`config.mk`:
```
export PLATFORM = ihp-sg13g2
export DESIGN_NAME = sw_sel_scan
export DESIGN_NICKNAME = d
export VERILOG_FILES = /design/src/rtl/sw_sel_pkg.sv /design/src/rtl/sw_sel_prescaler.sv /design/src/rtl/sw_sel_scan.sv
export SDC_FILE = /design/constraint.sdc
export NUM_CORES = 1
export LEC_CHECK = 0
export BUFFER_PORTS_ARGS = -buffer_cell sg13g2_buf_2
export CELL_PAD_IN_SITES_DETAIL_PLACEMENT = 0
export CELL_PAD_IN_SITES_GLOBAL_PLACEMENT = 1
export CORE_MARGIN = 20
export CORE_UTILIZATION = 48
export CTS_BUF_LIST = sg13g2_buf_2 sg13g2_buf_4 sg13g2_buf_8
export DETAILED_ROUTE_END_ITERATION = 10
export HOLD_SLACK_MARGIN = 0.12
export PLACE_DENSITY = 0.79
export SKIP_LAST_GASP = 1
export SYNTH_ARGS = -nofsm -noshare
export SYNTH_HDL_FRONTEND = slang
export SYNTH_SLANG_ARGS = --single-unit
```
`constraint.sdc`:
```
create_clock -name clk -period 1.8 [get_ports clk]
set_clock_uncertainty 0.05 [all_clocks]
set_input_delay 0.36 -clock clk [delete_from_list [all_inputs] [get_ports clk]]
set_output_delay 0.36 -clock clk [all_outputs]
set_load 0.02 [all_outputs]
```
`src/rtl/sw_sel_pkg.sv`:
```
// Shared types and helpers for the switch-channel selector with auto scan.
package sw_sel_pkg;

  typedef enum logic [1:0] {
    MANUAL = 2'd0,
    SCAN   = 2'd1,
    FREEZE = 2'd2
  } state_e;

  // Board wiring is reversed: select k drives switch channel n-1-k.
  function automatic int mirror_idx(input int k, input int n);
    return n - 1 - k;
  endfunction

endpackage

```
`src/rtl/sw_sel_prescaler.sv`:
```
// Mod-DIV step prescaler; tick marks the terminal count while enabled.
module sw_sel_prescaler #(
  parameter int DIV = 4
) (
  input  logic clk,
  input  logic rst,
  input  logic en,
  input  logic clr,
  output logic tick
);

  localparam int CW = (DIV > 1) ? $clog2(DIV) : 1;

  logic [CW-1:0] cnt_q, cnt_d;

  assign tick = en && (cnt_q == CW'(DIV - 1));

  // NOTE: every always_comb output gets a default first so no latch is inferred.
  always_comb begin
    cnt_d = cnt_q;
    if (clr || tick) cnt_d = '0;
    else if (en)     cnt_d = cnt_q + 1'b1;
  end

  // NOTE: sequential state is updated with non-blocking assignments only.
  always_ff @(posedge clk or posedge rst) begin
    if (rst) cnt_q <= '0;
    else     cnt_q <= cnt_d;
  end

endmodule

```
`src/rtl/sw_sel_scan.sv`:
```
// Routes one of N W-bit switch channels to a registered LED output, with manual
// select, automatic scan and hold. Define SW_SEL_SYNC_EN to synchronize all inputs.
module sw_sel_scan #(
  parameter int N        = 8,
  parameter int W        = 1,
  parameter int SEL_W    = $clog2(N),
  parameter int SCAN_DIV = 50_000_000
) (
  input  logic             clk,
  input  logic             rst,
  input  logic [SEL_W-1:0] s,
  input  logic             load,
  input  logic             scan_en,
  input  logic             hold,
  input  logic [N*W-1:0]   sw,
  output logic [W-1:0]     led,
  output logic [SEL_W-1:0] sel_q,
  output logic             step
);
  import sw_sel_pkg::*;

  logic [SEL_W-1:0] s_in;
  logic             load_in, scan_in, hold_in;
  logic [N*W-1:0]   sw_in;

`ifdef SW_SEL_SYNC_EN
  logic [SEL_W-1:0] s_m_q, s_s_q;
  logic [N*W-1:0]   sw_m_q, sw_s_q;
  logic [2:0]       load_q;
  logic [1:0]       scan_q, hold_q;

  always_ff @(posedge clk or posedge rst) begin
    if (rst) begin
      s_m_q  <= '0;
      s_s_q  <= '0;
      sw_m_q <= '0;
      sw_s_q <= '0;
      load_q <= '0;
      scan_q <= '0;
      hold_q <= '0;
    end else begin
      s_m_q  <= s;
      s_s_q  <= s_m_q;
      sw_m_q <= sw;
      sw_s_q <= sw_m_q;
      load_q <= {load_q[1:0], load};
      scan_q <= {scan_q[0], scan_en};
      hold_q <= {hold_q[0], hold};
    end
  end

  // The third load stage only serves rising-edge detection of the synchronized level.
  assign s_in    = s_s_q;
  assign load_in = load_q[1] & ~load_q[2];
  assign scan_in = scan_q[1];
  assign hold_in = hold_q[1];
  assign sw_in   = sw_s_q;
`else
  assign s_in    = s;
  assign load_in = load;
  assign scan_in = scan_en;
  assign hold_in = hold;
  assign sw_in   = sw;
`endif

  state_e           state_q, state_d;
  logic [SEL_W-1:0] sel_d, sel_inc;
  logic [W-1:0]     led_q, led_d, chan_sel;
  logic             step_q, step_d;
  logic             load_ok, pre_en, pre_clr, tick;

  assign load_ok  = load_in && (int'(s_in) < N);
  assign sel_inc  = (sel_q == SEL_W'(N - 1)) ? '0 : sel_q + 1'b1;
  assign chan_sel = sw_in[mirror_idx(int'(sel_q), N)*W +: W];

  // Counting happens in SCAN without a load, and on the release cycle of a hold back into scan.
  assign pre_en = !hold_in && scan_in &&
                  ((state_q == SCAN && !load_in) || state_q == FREEZE);

  sw_sel_prescaler #(.DIV(SCAN_DIV)) u_prescaler (
    .clk  (clk),
    .rst  (rst),
    .en   (pre_en),
    .clr  (pre_clr),
    .tick (tick)
  );

  always_comb begin
    state_d = state_q;
    sel_d   = sel_q;
    led_d   = chan_sel;
    step_d  = 1'b0;
    pre_clr = 1'b0;
    if (hold_in) begin
      state_d = FREEZE;
      led_d   = led_q;
    end else begin
      unique case (state_q)
        MANUAL: begin
          if (load_ok) sel_d = s_in;
          if (scan_in) begin
            state_d = SCAN;
            pre_clr = 1'b1;
          end
        end
        SCAN: begin
          if (load_in) begin
            if (load_ok) sel_d = s_in;
            pre_clr = 1'b1;
          end else if (tick) begin
            sel_d  = sel_inc;
            step_d = 1'b1;
          end
          if (!scan_in) begin
            state_d = MANUAL;
            pre_clr = 1'b1;
          end
        end
        FREEZE: begin
          state_d = scan_in ? SCAN : MANUAL;
          if (tick) begin
            sel_d  = sel_inc;
            step_d = 1'b1;
          end
        end
        default: state_d = MANUAL;
      endcase
    end
  end

  always_ff @(posedge clk or posedge rst) begin
    if (rst) begin
      state_q <= MANUAL;
      sel_q   <= '0;
      led_q   <= '0;
      step_q  <= 1'b0;
    end else begin
      state_q <= state_d;
      sel_q   <= sel_d;
      led_q   <= led_d;
      step_q  <= step_d;
    end
  end

  assign led  = led_q;
  assign step = step_q;

endmodule

```
# Word level (Yosys, flattened, before mapping)
# Cells that the tools add are included.
[totals] regBits=33 latchBits=0 ram_bits=0 rom_bits=0 input_bits=16 out_inout_bits=5 wordCells=50 n_memories=0
[op_classes] addsub=3 mul=0 div=0 n_lt_le_gt_ge=0 eq_ne=6 n_shift=1 mux=21 bitwise=1 n_reduce_logical=13
[op_table] operator="$mux W26" n=2
[op_table] operator="$add A26 B1 Y26 const B" n=1
[op_table] operator="$eq A26 B26 Y1 const B" n=1
[op_table] operator="$mux W3" n=4
[op_table] operator="$pmux W3 S3" n=1
[op_table] operator="$mux W1" n=8
[op_table] operator="$shiftx A8 B4 Y1" n=1
[op_table] operator="$mux W2" n=3
[op_table] operator="$ne A3 B3 Y1 const B" n=2
[op_table] operator="$pmux W2 S3" n=1
[op_table] operator="$logic_and A1 B1 Y1" n=4
[op_table] operator="$pmux W1 S2" n=2
[op_table] operator="$reduce_and A2 Y1" n=2
[op_table] operator="$sub A3 B3 Y4 const A" n=1
[op_table] operator="$add A3 B1 Y3 const B" n=1
[op_table] operator="$eq A3 B3 Y1 const B" n=1
[op_table] operator="$reduce_bool A3 Y1" n=1
[op_table] operator="$eq A2 B1 Y1 const B" n=1
[op_table] operator="$eq A2 B2 Y1 const B" n=1
[op_table] operator="$logic_not A1 Y1" n=2
[op_table] operator="$logic_not A2 Y1" n=1
[op_table] operator="$logic_or A1 B1 Y1" n=2
[op_table] operator="$reduce_bool A2 Y1" n=1
[op_table] operator="$not A1 Y1" n=1

# Logic depth before layout (Yosys ltp)
# Gate-level depths: netlist of run 1.
[depth] ltp_word=9 mapped_depth=8 mapped_depth_nobuf=5

# Cells and area by module
# A second synthesis of run 1 with hierarchy kept.
[unflattened] cells_unflattened=207 hier_area_um2=3409.1
[modules_own_cells] mod="sw_sel_prescaler" n_inst=1 cells_each=154 area_per_inst_um2=2607.3 seq_area_each_um2=1273.7
[modules_own_cells] mod="sw_sel_scan" n_inst=1 cells_each=53 area_per_inst_um2=801.9 seq_area_each_um2=342.9

# Worst setup path after synthesis of run 1
# OpenSTA, ideal clock, no wires.
[synth_timing] path_type="input-to-reg" from="input port scan_en" to="register u_prescaler.cnt_q[15]" setup_ns=0.124 arrival_time_ns=1.250 required_ns=1.626 setup_slack_ns=0.377 cell_stages=7 path_buffers=2 path_cell_list="nor2b_2 > and4_1 > buf_8 > nand4_1 > buf_4 > or3_1 > a21oi_1"
[synth_between] elab_chain_cells=5
[synth_rtl] element="start: declaration" line_no="sw_sel_scan.sv:13" source="input logic scan_en,"
[synth_rtl] element="$mux W1, or another cell as far along" line_no="sw_sel_scan.sv:114" source="if (!scan_in) begin"
[synth_rtl] element="$pmux W1 S2 or $logic_and A1 B1 Y1 (tied branches)" line_no="sw_sel_scan.sv:98, sw_sel_scan.sv:77"
[synth_rtl] element="$mux W1 or $logic_and A1 B1 Y1 (tied branches)" line_no="sw_sel_scan.sv:94, sw_sel_prescaler.sv:16"
[synth_rtl] element="$logic_or A1 B1 Y1" line_no="sw_sel_prescaler.sv:21" source="if (clr || tick) cnt_d = '0;"
[synth_rtl] element="$mux W26 or $reduce_bool A2 Y1 (tied branches)"
[synth_rtl] element="end signal: assignment" line_no="sw_sel_prescaler.sv:28" source="else cnt_q <= cnt_d;"
[synth_rtl] element="end: declaration" line_no="sw_sel_prescaler.sv:14" source="logic [CW-1:0] cnt_q, cnt_d;"
# Several ways; a longest one is shown, not always the timed one.
# A chain may end at the register's enable or synchronous reset.

# Worst setup path in the final report of run 1
[layout_timing] from="register u_prescaler.cnt_q[13]" to="register u_prescaler.cnt_q[15]"
[layout_between] elab_chain_cells=4
[layout_rtl] element="branches (longest 4 deep; another with $add A26 B1 Y26)"
# Several ways; the timed one is not identified. The select of a mux whose other input is x is not followed.

==> results_dict.tcl, run 1 <==
set metrics [dict create \
    outcome "finished, final reports clean" \
    worst_setup_path_end_kind "flip-flop" \
    slew_headroom_pct 89.4 \
    arrival_ns 1.57 \
    wl_per_cell_um 24.5 \
    path_max_fanout 8 \
    p_sw_share_pct 18.2 \
    dr.pass1.iters 4 \
    finalWirelength_um 6080 \
    p_sw_uw 293 \
    syn_area_per_cell_um2 16.6 \
    postRouteAntennaNets 0 \
    clkLatencyLatePin_ns 0.22 \
    syn_to_final_growth_pct 10.8 \
    grt_use_total_pct 5.77 \
    hp-class "in -> reg" \
    layout_min_cycle_time_ns 1.53 \
    drc 0 \
    io_pins 21 \
    drt_iter0_drc 96 \
    post_cts_resized 0 \
    h-tree-depth 3 \
    cp_top_family "simple AND/OR/NAND/NOR gates" \
    first_global_vias 1662 \
    synth.most_common_cell "dfrbpq_1" \
    tns_ns 0 \
    grt-ovfl-total 0 \
    critPathSlowestCell "and4_1" \
    cts_buffers 9 \
    cts_setup_buffers 0 \
    nWellTaps 0 \
    die_area_um2 15400 \
    synth_top_area_share_pct 47.5 \
    synthTopCellsByCount "dfrbpq_1 (33), nor2_1 (21), o21ai_1 (16)" \
    ir_worst_vdd_uv 5400 \
    layout-drive-gt1-share_pct 13.3 \
    p_int_uw 1310 \
    setup_viol 0 \
    p_leak_uw 0.197 \
    slew_viol_final 0 \
    clock_power_share_pct 23.7 \
    grt_pass1_wl_um 10000 \
    core_area_um2 6670 \
    cts_buffer_depth 2 \
    worst_slack_ns 0.274 \
    cts-hold-fix-buffers 0 \
    nNetsFinal 259 \
    rows 21 \
    cp_cell_sequence "and4_1 > and4_1 > and4_1 > a21o_1 > buf_2 > a21oi_1" \
    cp_slowest_stage_delay_ns 0.25 \
    drv_fanout 0 \
    gp_congestion 0.516 \
    grt_max_degree 9 \
    dp_hpwl_um 4540 \
    period_share_pct 84.8 \
    seq_power_share_pct 66.9 \
    yosys_register_bits 33 \
    synth-seq-area-share_pct 47.5 \
    post-place-ws_ns 0.147 \
    synthCells 205 \
    clk_pin_slew_ns 0.04 \
    root_buffer "buf_4" \
    hold_viol_final 0 \
    synth_area_um2 3400 \
    fp.dieH_um 124 \
    grt_antenna_before_repair 0 \
    rsz0062_at_grt "false" \
    vias 1632 \
    required_ns 1.85 \
    yosys_warnings 1 \
    critPathLaunchType "flip-flop" \
    fmax_mhz 655 \
    antennaDiodeCount 0 \
    combPwrFrac_pct 9.4 \
    power_per_cell_area_nw_per_um2 426 \
    crit_type "reg -> reg" \
    clock_sink_count 33 \
    synth_nets 221 \
    cp_num_buf_inv 1 \
    initial_utilization_pct 51.0 \
    io_buffers 20 \
    tritoncts "built" \
    ys_types 30 \
    synth_area_leaders "dfrbpq_1 (48%), nor2_1 (4.5%), o21ai_1 (4.3%)" \
    die_w_um 124 \
    tightest_slew_ns 0.265 \
    avgViaCountPerCell 6.58 \
    synthFlopType "dfrbpq_1" \
    critPathMostFrequentCell "and4_1" \
    max-cap-violations 0 \
    yosys.area.top_type "dfrbpq_1" \
]
-- placed cells by master (no fill, tap or decap), types with 4 or more instances in the layout --
master | Yosys | routed
dfrbpq_1 | 33 | 33
nor2_1 | 21 | 21
buf_2 | 2 | 21
inv_1 | 9 | 16
o21ai_1 | 16 | 16
a21oi_1 | 15 | 15
buf_1 | 3 | 14
nand3_1 | 11 | 11
nor4_1 | 10 | 10
nand2_1 | 10 | 10
nor3_1 | 9 | 9
xnor2_1 | 9 | 9
buf_4 | 2 | 9
nand4_1 | 8 | 8
or3_1 | 7 | 7
xor2_1 | 7 | 7
and4_1 | 6 | 6
and2_1 | 4 | 4
nand3b_1 | 4 | 4
-- power groups by stage --
| stage | Combinational, uW | Clock [uW] | Sequential (uW) |
|---|---|---|---|
| 2_1_floorplan | 90.5 | 0 | 1090 |
| 3_3_place_gp | 150 | 0 | 1080 |
| 3_5_place_dp | 153 | 0 | 1090 |
| 4_1_cts | 154 | 393 | 1070 |
| 5_1_grt | 169 | 424 | 1080 |
| 6_report | 152 | 381 | 1070 |
-- through the flow --
step	area (um^2)	utilization, %	std cells	total power [uW]	hold slack, ns
after floorplan	3400	-	205	1180	0.245
after global placement	3600	54.0	232	1230	0.229
after detailed placement	3600	54.0	232	1240	0.238
after CTS	3770	56.5	248	1620	0.209
after global routing	3770	56.5	248	1670	0.212
final	3770	56.5	248	1610	0.219
-- kinds of logic (layout without fill, tap and decap cells) --
group                     count (synthesis)  count (layout)  synth area share, %
AOI/OAI and AO/OA                        34              34                 9.39
xor gates and xnor gates                 16              16                 6.83
buffers and inverters                    17              60                 4.16
DFF                                      33              33                 47.5
muxes                                     2               2                 2.24
and+or+nand+nor                         103             103                 29.8
-- flip-flops by register name (all words and copies together), names as in the netlist --
name / count
u_prescaler.cnt_q: 26
led: 1
step: 1
state_q: 2
sel_q: 3
-- worst paths after layout --
check                                       from                    end  slack (ns)  depth (start not counted)
min in group asynchronous                    rst   u_prescaler.cnt_q[5]        0.44                          2
max in group asynchronous                    rst  u_prescaler.cnt_q[17]        0.96                          3
max reg2reg                u_prescaler.cnt_q[13]  u_prescaler.cnt_q[15]        0.27                          6
min                                         hold             state_q[1]        0.22                          1
min reg2reg                                  led                    led        0.26                          2
max                        u_prescaler.cnt_q[13]  u_prescaler.cnt_q[15]        0.27                          6
-- routing by layer --
layer	GRT usage [%]	routed length, um	vias up
Metal2	14.6	3110	763
Metal1	-	-	846
Metal4	0	168	3
Metal5	0	13	-
Metal3	9.16	2790	20
-- final cells by class --
cell class	instances	area, um^2
clock buffer	9	131
multi-input combinational	155	1640
fill	371	2900
sequential	33	1620
clock inverter	7	38.1
inverter	9	49.0
timing repair buffer	35	292
No activity file was read; power rests on OpenSTA's default activity.
==> run 2, diff against run 1 <==
- clock period: 1.8 -> 1.5 ns (I/O delays scaled with it)
==> run 2 against run 1 <==
Effect of this change:
- critical endpoint is now u_prescaler.cnt_q[17]
- non-clock buffer count grew 8
- via count decreased by 1.0%
- cell count is 3.2% higher
- register-to-register slack worse by 0.18 ns
- clock-buffer cell count is the same
- combinational power increased by 23%
- setup slack worse by 0.18 ns
- utilization grew 1.0 points
==> results_dict.tcl, run 2 (same netlist as run 1, synthesis figures left out) <==
set metrics [dict create \
    outcome "finished, final reports clean" \
    grt_antenna_before_repair 0 \
    dr.pass1.iters 4 \
    wl_metal3_um 2740 \
    hp-class "in -> reg" \
    setup_viol 0 \
    rows 21 \
    die_area_um2 15400 \
    hold_viol_final 0 \
    grt_max_degree 9 \
    wl_per_cell_um 24.3 \
    cts_buffer_depth 2 \
    first_global_vias 1629 \
    cts-hold-fix-buffers 0 \
    largest_reg_flops 26 \
    avgViaCountPerCell 6.31 \
    mostFrequentLayoutCells "dfrbpq_1 (33), buf_2 (22), nor2_1 (21), buf_1 (20)" \
    ir_worst_vdd_uv 3810 \
    drc 0 \
    postRouteAntennaNets 0 \
    post_cts_resized 0 \
    nNetsFinal 267 \
    slew_headroom_pct 89.9 \
    arrival_ns 1.45 \
    crit_type "reg -> reg" \
    layout_min_cycle_time_ns 1.40 \
    drv_fanout 0 \
    power_per_cell_area_nw_per_um2 504 \
    die_w_um 124 \
    period_share_pct 93.6 \
    dp_hpwl_um 4820 \
    final_common_cell "dfrbpq_1" \
    max-cap-violations 0 \
    nWellTaps 0 \
    critPathLaunchType "flip-flop" \
    clkLatencyLatePin_ns 0.22 \
    core_area_um2 6670 \
    syn_to_final_growth_pct 12.8 \
    worst_setup_path_end_kind "flip-flop" \
    post-place-ws_ns 0.0247 \
    grt_pass1_wl_um 9970 \
    rsz0062_at_grt "false" \
    wl_metal4_um 75 \
    clk_pin_slew_ns 0.04 \
    top_layer_used "Metal4" \
    vias 1615 \
    worst_slack_ns 0.0957 \
    io_pins 21 \
    p_leak_uw 0.192 \
    cts_setup_buffers 0 \
    root_buffer "buf_4" \
    io_buffers 20 \
    cts_buffers 9 \
    largestRegisters "u_prescaler.cnt_q: 26 flops, sel_q: 3 flops, state_q: 2 flops" \
    tightest_slew_ns 0.253 \
    fmax_mhz 712 \
    tritoncts "built" \
    finalWirelength_um 6210 \
    fp.dieH_um 124 \
    clock_sink_count 33 \
    slew_viol_final 0 \
    grt-ovfl-total 0 \
    top_register "u_prescaler.cnt_q" \
    tns_ns 0 \
    gp_congestion 0.517 \
    drt-metal2-wl_um 3400 \
    required_ns 1.54 \
    layout-drive-gt1-share_pct 13.7 \
    drt_iter0_drc 84 \
    initial_utilization_pct 51.0 \
    hold_ws_ns 0.166 \
    antennaDiodeCount 0 \
    h-tree-depth 3 \
    grt_use_total_pct 5.74 \
    path_max_fanout 8 \
]
## run 2: cell types whose count changed in the layout (fill, tap and decap cells not counted), sizes merged
cell / before / now
buf: 44 / 52
## run 2: cell type report
| type | instances | area [um^2] |
|---|---|---|
| repair buffers | 43 | 359 |
| clock buffers | 9 | 131 |
| fillers | 370 | 2830 |
| clock inverters | 7 | 38.1 |
| multi-input cells | 155 | 1640 |
| flip-flops and latches | 33 | 1620 |
| inverters | 9 | 49.0 |
## run 2: worst max-delay path, cell delays in order (launching register included)
cell	delay, ns
dfrbpq_1	0.24
and4_1	0.25
and4_1	0.20
and4_1	0.15
a21o_1	0.14
buf_1	0.18
a21oi_1	0.07
## run 2: worst paths after layout
| check | slack [ns] | start | depth (start not counted) | end |
|---|---|---|---|---|
| max | 0.1 | u_prescaler.cnt_q[13] | 6 | u_prescaler.cnt_q[17] |
| min reg2reg | 0.24 | led | 2 | led |
| max in group asynchronous | 0.72 | rst | 4 | u_prescaler.cnt_q[13] |
| max reg2reg | 0.1 | u_prescaler.cnt_q[13] | 6 | u_prescaler.cnt_q[17] |
| min in group asynchronous | 0.31 | rst | 2 | state_q[0] |
| min | 0.17 | hold | 1 | state_q[1] |
## run 2: per-layer routing
layer   track usage [%]  up-vias
Metal5                0        -
Metal4                0        0
Metal3             8.91       14
Metal2             14.8      735
Metal1                -      866
## run 2: report_power, final
part	switching [uW]	total, uW	internal, uW
Combinational	90.1	187	96.4
Clock	225	459	234
Sequential	37.7	1290	1250
Total	353	1930	1580
## run 2: per-stage QoR
stage,instances,util (%),instance area [um^2],power [uW]
5_1_grt,256,57.5,3840,2000
3_3_place_gp,240,55.0,3670,1480
3_5_place_dp,240,55.0,3670,1490
2_1_floorplan,205,-,3400,1420
6_report,256,57.5,3840,1930
4_1_cts,256,57.5,3840,1950
==> run 3, diff against run 2 <==
- ABC_AREA: not set -> 1
- ABC_CLOCK_PERIOD_IN_PS: not set -> 1500
- CORE_UTILIZATION: 48 -> 46
==> run 3 against run 2 <==
Effect of this change:
- the run now ends with negative setup slack unresolved
- critical path depth up 6
- sequential share of layout area down 4.1 points
- non-clock buffer count rose by 42
- final area increased by 11%
- sequential cell count unchanged
- synthesized cell count up 15%
- sequential power about the same
- synthesized area is 3.0% lower
- critical endpoint is now u_prescaler.cnt_q[23]
- largest cell class is now flip-flops and latches
==> results_dict.tcl, run 3 <==
set metrics [dict create \
    outcome "complete, but fails checks" \
    violations "negative setup slack" \
    avgViaCountPerCell 5.26 \
    yosys_register_bits 33 \
    synthTopCellsByCount "inv_1 (44), dfrbpq_1 (33), o21ai_1 (31)" \
    cts_buffers 9 \
    clk_pin_slew_ns 0.04 \
    regArea_um2 1620 \
    finalWirelength_um 6130 \
    yosys_warnings 1 \
    top_register "u_prescaler.cnt_q" \
    dp_hpwl_um 4600 \
    grt_use_total_pct 5.57 \
    ff2ff_setup_slack_ns -0.04 \
    drv_fanout 0 \
    layout-drive-gt1-share_pct 21.9 \
    grt_antenna_before_repair 0 \
    p_leak_uw 0.172 \
    root_buffer "buf_4" \
    required_ns 1.56 \
    post-place-ws_ns -0.147 \
    final_common_cell "buf_1" \
    dr.pass1.iters 4 \
    cts-hold-fix-buffers 0 \
    grt-ovfl-total 0 \
    core_area_um2 6710 \
    synth_top_area_share_pct 49.0 \
    setup_viol 2 \
    layout_min_cycle_time_ns 1.54 \
    vias 1750 \
    power_per_cell_area_nw_per_um2 461 \
    cts_buffer_depth 2 \
    h-tree-depth 3 \
    worst_slack_ns -0.0357 \
    rsz0062_at_grt "true" \
    ys_types 23 \
    postLayoutCoreUtil_pct 63.6 \
    first_global_vias 1709 \
    postRouteAntennaNets 0 \
    critPathLaunchType "flip-flop" \
    nWellTaps 0 \
    ir_worst_vdd_uv 8960 \
    largestRegisters "u_prescaler.cnt_q: 26 flops, sel_q: 3 flops, state_q: 2 flops" \
    synth-seq-area-share_pct 49.0 \
    tightest_slew_ns 0.254 \
    syn_to_final_growth_pct 29.3 \
    antennaDiodeCount 0 \
    io_buffers 20 \
    fp.dieH_um 125 \
    slew_headroom_pct 89.9 \
    initial_utilization_pct 49.2 \
    synth.most_common_cell "inv_1" \
    drc 0 \
    synthCells 236 \
    arrival_ns 1.59 \
    stdcell_count 333 \
    synth_area_um2 3300 \
    post-place-cells 297 \
    multi_input_area_um2 1440 \
    grt_max_degree 9 \
    largest_reg_flops 26 \
    syn_area_per_cell_um2 14.0 \
    worst_setup_path_end_kind "flip-flop" \
    synth_nets 252 \
    n_fill_cell 367 \
    clkLatencyLatePin_ns 0.22 \
    hp-class "in -> reg" \
    nNetsFinal 344 \
    tritoncts "built" \
    period_share_pct 102 \
    die_area_um2 15500 \
    rows 21 \
    wl_per_cell_um 18.4 \
    io_pins 21 \
    grt_pass1_wl_um 9660 \
    max-cap-violations 0 \
    hold_viol_final 0 \
    synthFlopType "dfrbpq_1" \
    yosys.area.top_type "dfrbpq_1" \
    fmax_mhz 651 \
    clock_sink_count 33 \
    tns_ns -0.0547 \
    gp_congestion 0.486 \
    die_w_um 125 \
    crit_type "reg -> reg" \
    drt_iter0_drc 62 \
    mostFrequentLayoutCells "buf_1 (56), inv_1 (44), o21ai_1 (31), dfrbpq_1 (31), nand2_1 (27)" \
    path_max_fanout 4 \
    slew_viol_final 0 \
    synth_area_leaders "dfrbpq_1 (49%), o21ai_1 (8.5%), inv_1 (7.3%)" \
]
==> run 3: cell count changes after synthesis, sizes merged, moves of 8 or more <==
| cell | before | now |
|---|---|---|
| or3 | 8 | 0 |
| nand3 | 11 | 21 |
| nor4 | 10 | 1 |
| o21ai | 16 | 31 |
| nand2 | 10 | 33 |
| inv | 9 | 46 |
==> run 3: cell families (layout without fill, tap and decap cells) <==
logic type,Yosys count,after routing,synth area share (%)
and+or+nand+nor,101,101,26.6
DFF,33,33,49.0
AOI/OAI and AO/OA,49,49,13.9
xor gates and xnor gates,3,3,1.32
buffers and inverters,50,147,9.19
==> run 3: power by group <==
part / internal [uW] / switching (uW) / total [uW]
Clock: 233 / 217 / 450
Combinational: 105 / 130 / 235
Sequential: 1260 / 25.7 / 1280
==> run 3: layout make-up <==
| cell class | count | share of cell area [%] |
|---|---|---|
| multi-input combinational | 153 | 33.9 |
| clock buffer | 9 | 3.07 |
| sequential | 33 | 38.0 |
| timing repair buffer | 85 | 17.8 |
| clock inverter | 7 | 0.894 |
| inverter | 46 | 6.34 |
==> run 3: routing by layer <==
metal	GRT usage [%]	wire (um)	vias to the layer above	share of wire (%)
Metal2	14.6	3460	756	57
Metal4	0	64	0	1.0
Metal3	8.42	2600	16	42
Metal1	-	-	978	-
Metal5	0	0	-	0
==> run 3: worst paths after layout <==
| path | endpoint | depth (start not counted) | from |
|---|---|---|---|
| worst min-delay path | state_q[1] | 1 | hold |
| worst min register to register | u_prescaler.cnt_q[14] | 2 | u_prescaler.cnt_q[14] |
| max in group asynchronous | u_prescaler.cnt_q[0] | 3 | rst |
| worst max-delay path | u_prescaler.cnt_q[23] | 12 | u_prescaler.cnt_q[1] |
| worst max register to register | u_prescaler.cnt_q[23] | 12 | u_prescaler.cnt_q[1] |
| min in group asynchronous | u_prescaler.cnt_q[24] | 2 | rst |
==> run 3: stage by stage <==
step	hold slack (ns)	instance area (um^2)	total power, uW
2_1_floorplan	0.214	3330	1420
3_3_place_gp	0.228	3880	1510
3_5_place_dp	0.229	3880	1510
4_1_cts	0.132	4090	1970
5_1_grt	0.119	4260	2050
6_report	0.143	4260	1970
==> run 3: worst max-delay path, stage by stage (launching register included) <==
cell      delay [ns]
dfrbpq_1        0.19
nand2_2         0.06
nor3_2          0.08
nand4_1         0.14
nor3_2          0.11
nand4_1         0.17
nor3_2          0.11
nand3_1         0.12
nor3_2          0.16
buf_1           0.12
nor2b_1         0.04
nand2_1         0.04
o21ai_1         0.04
==> run 3: what timing repair did <==
| action | 4_1_cts | 5_1_grt |
|---|---|---|
| setup endpoints to repair | 21 | 27 |
| resized for setup | 2 | 16 |
| pin swaps | 3 | 8 |
| setup buffers | 4 | 18 |
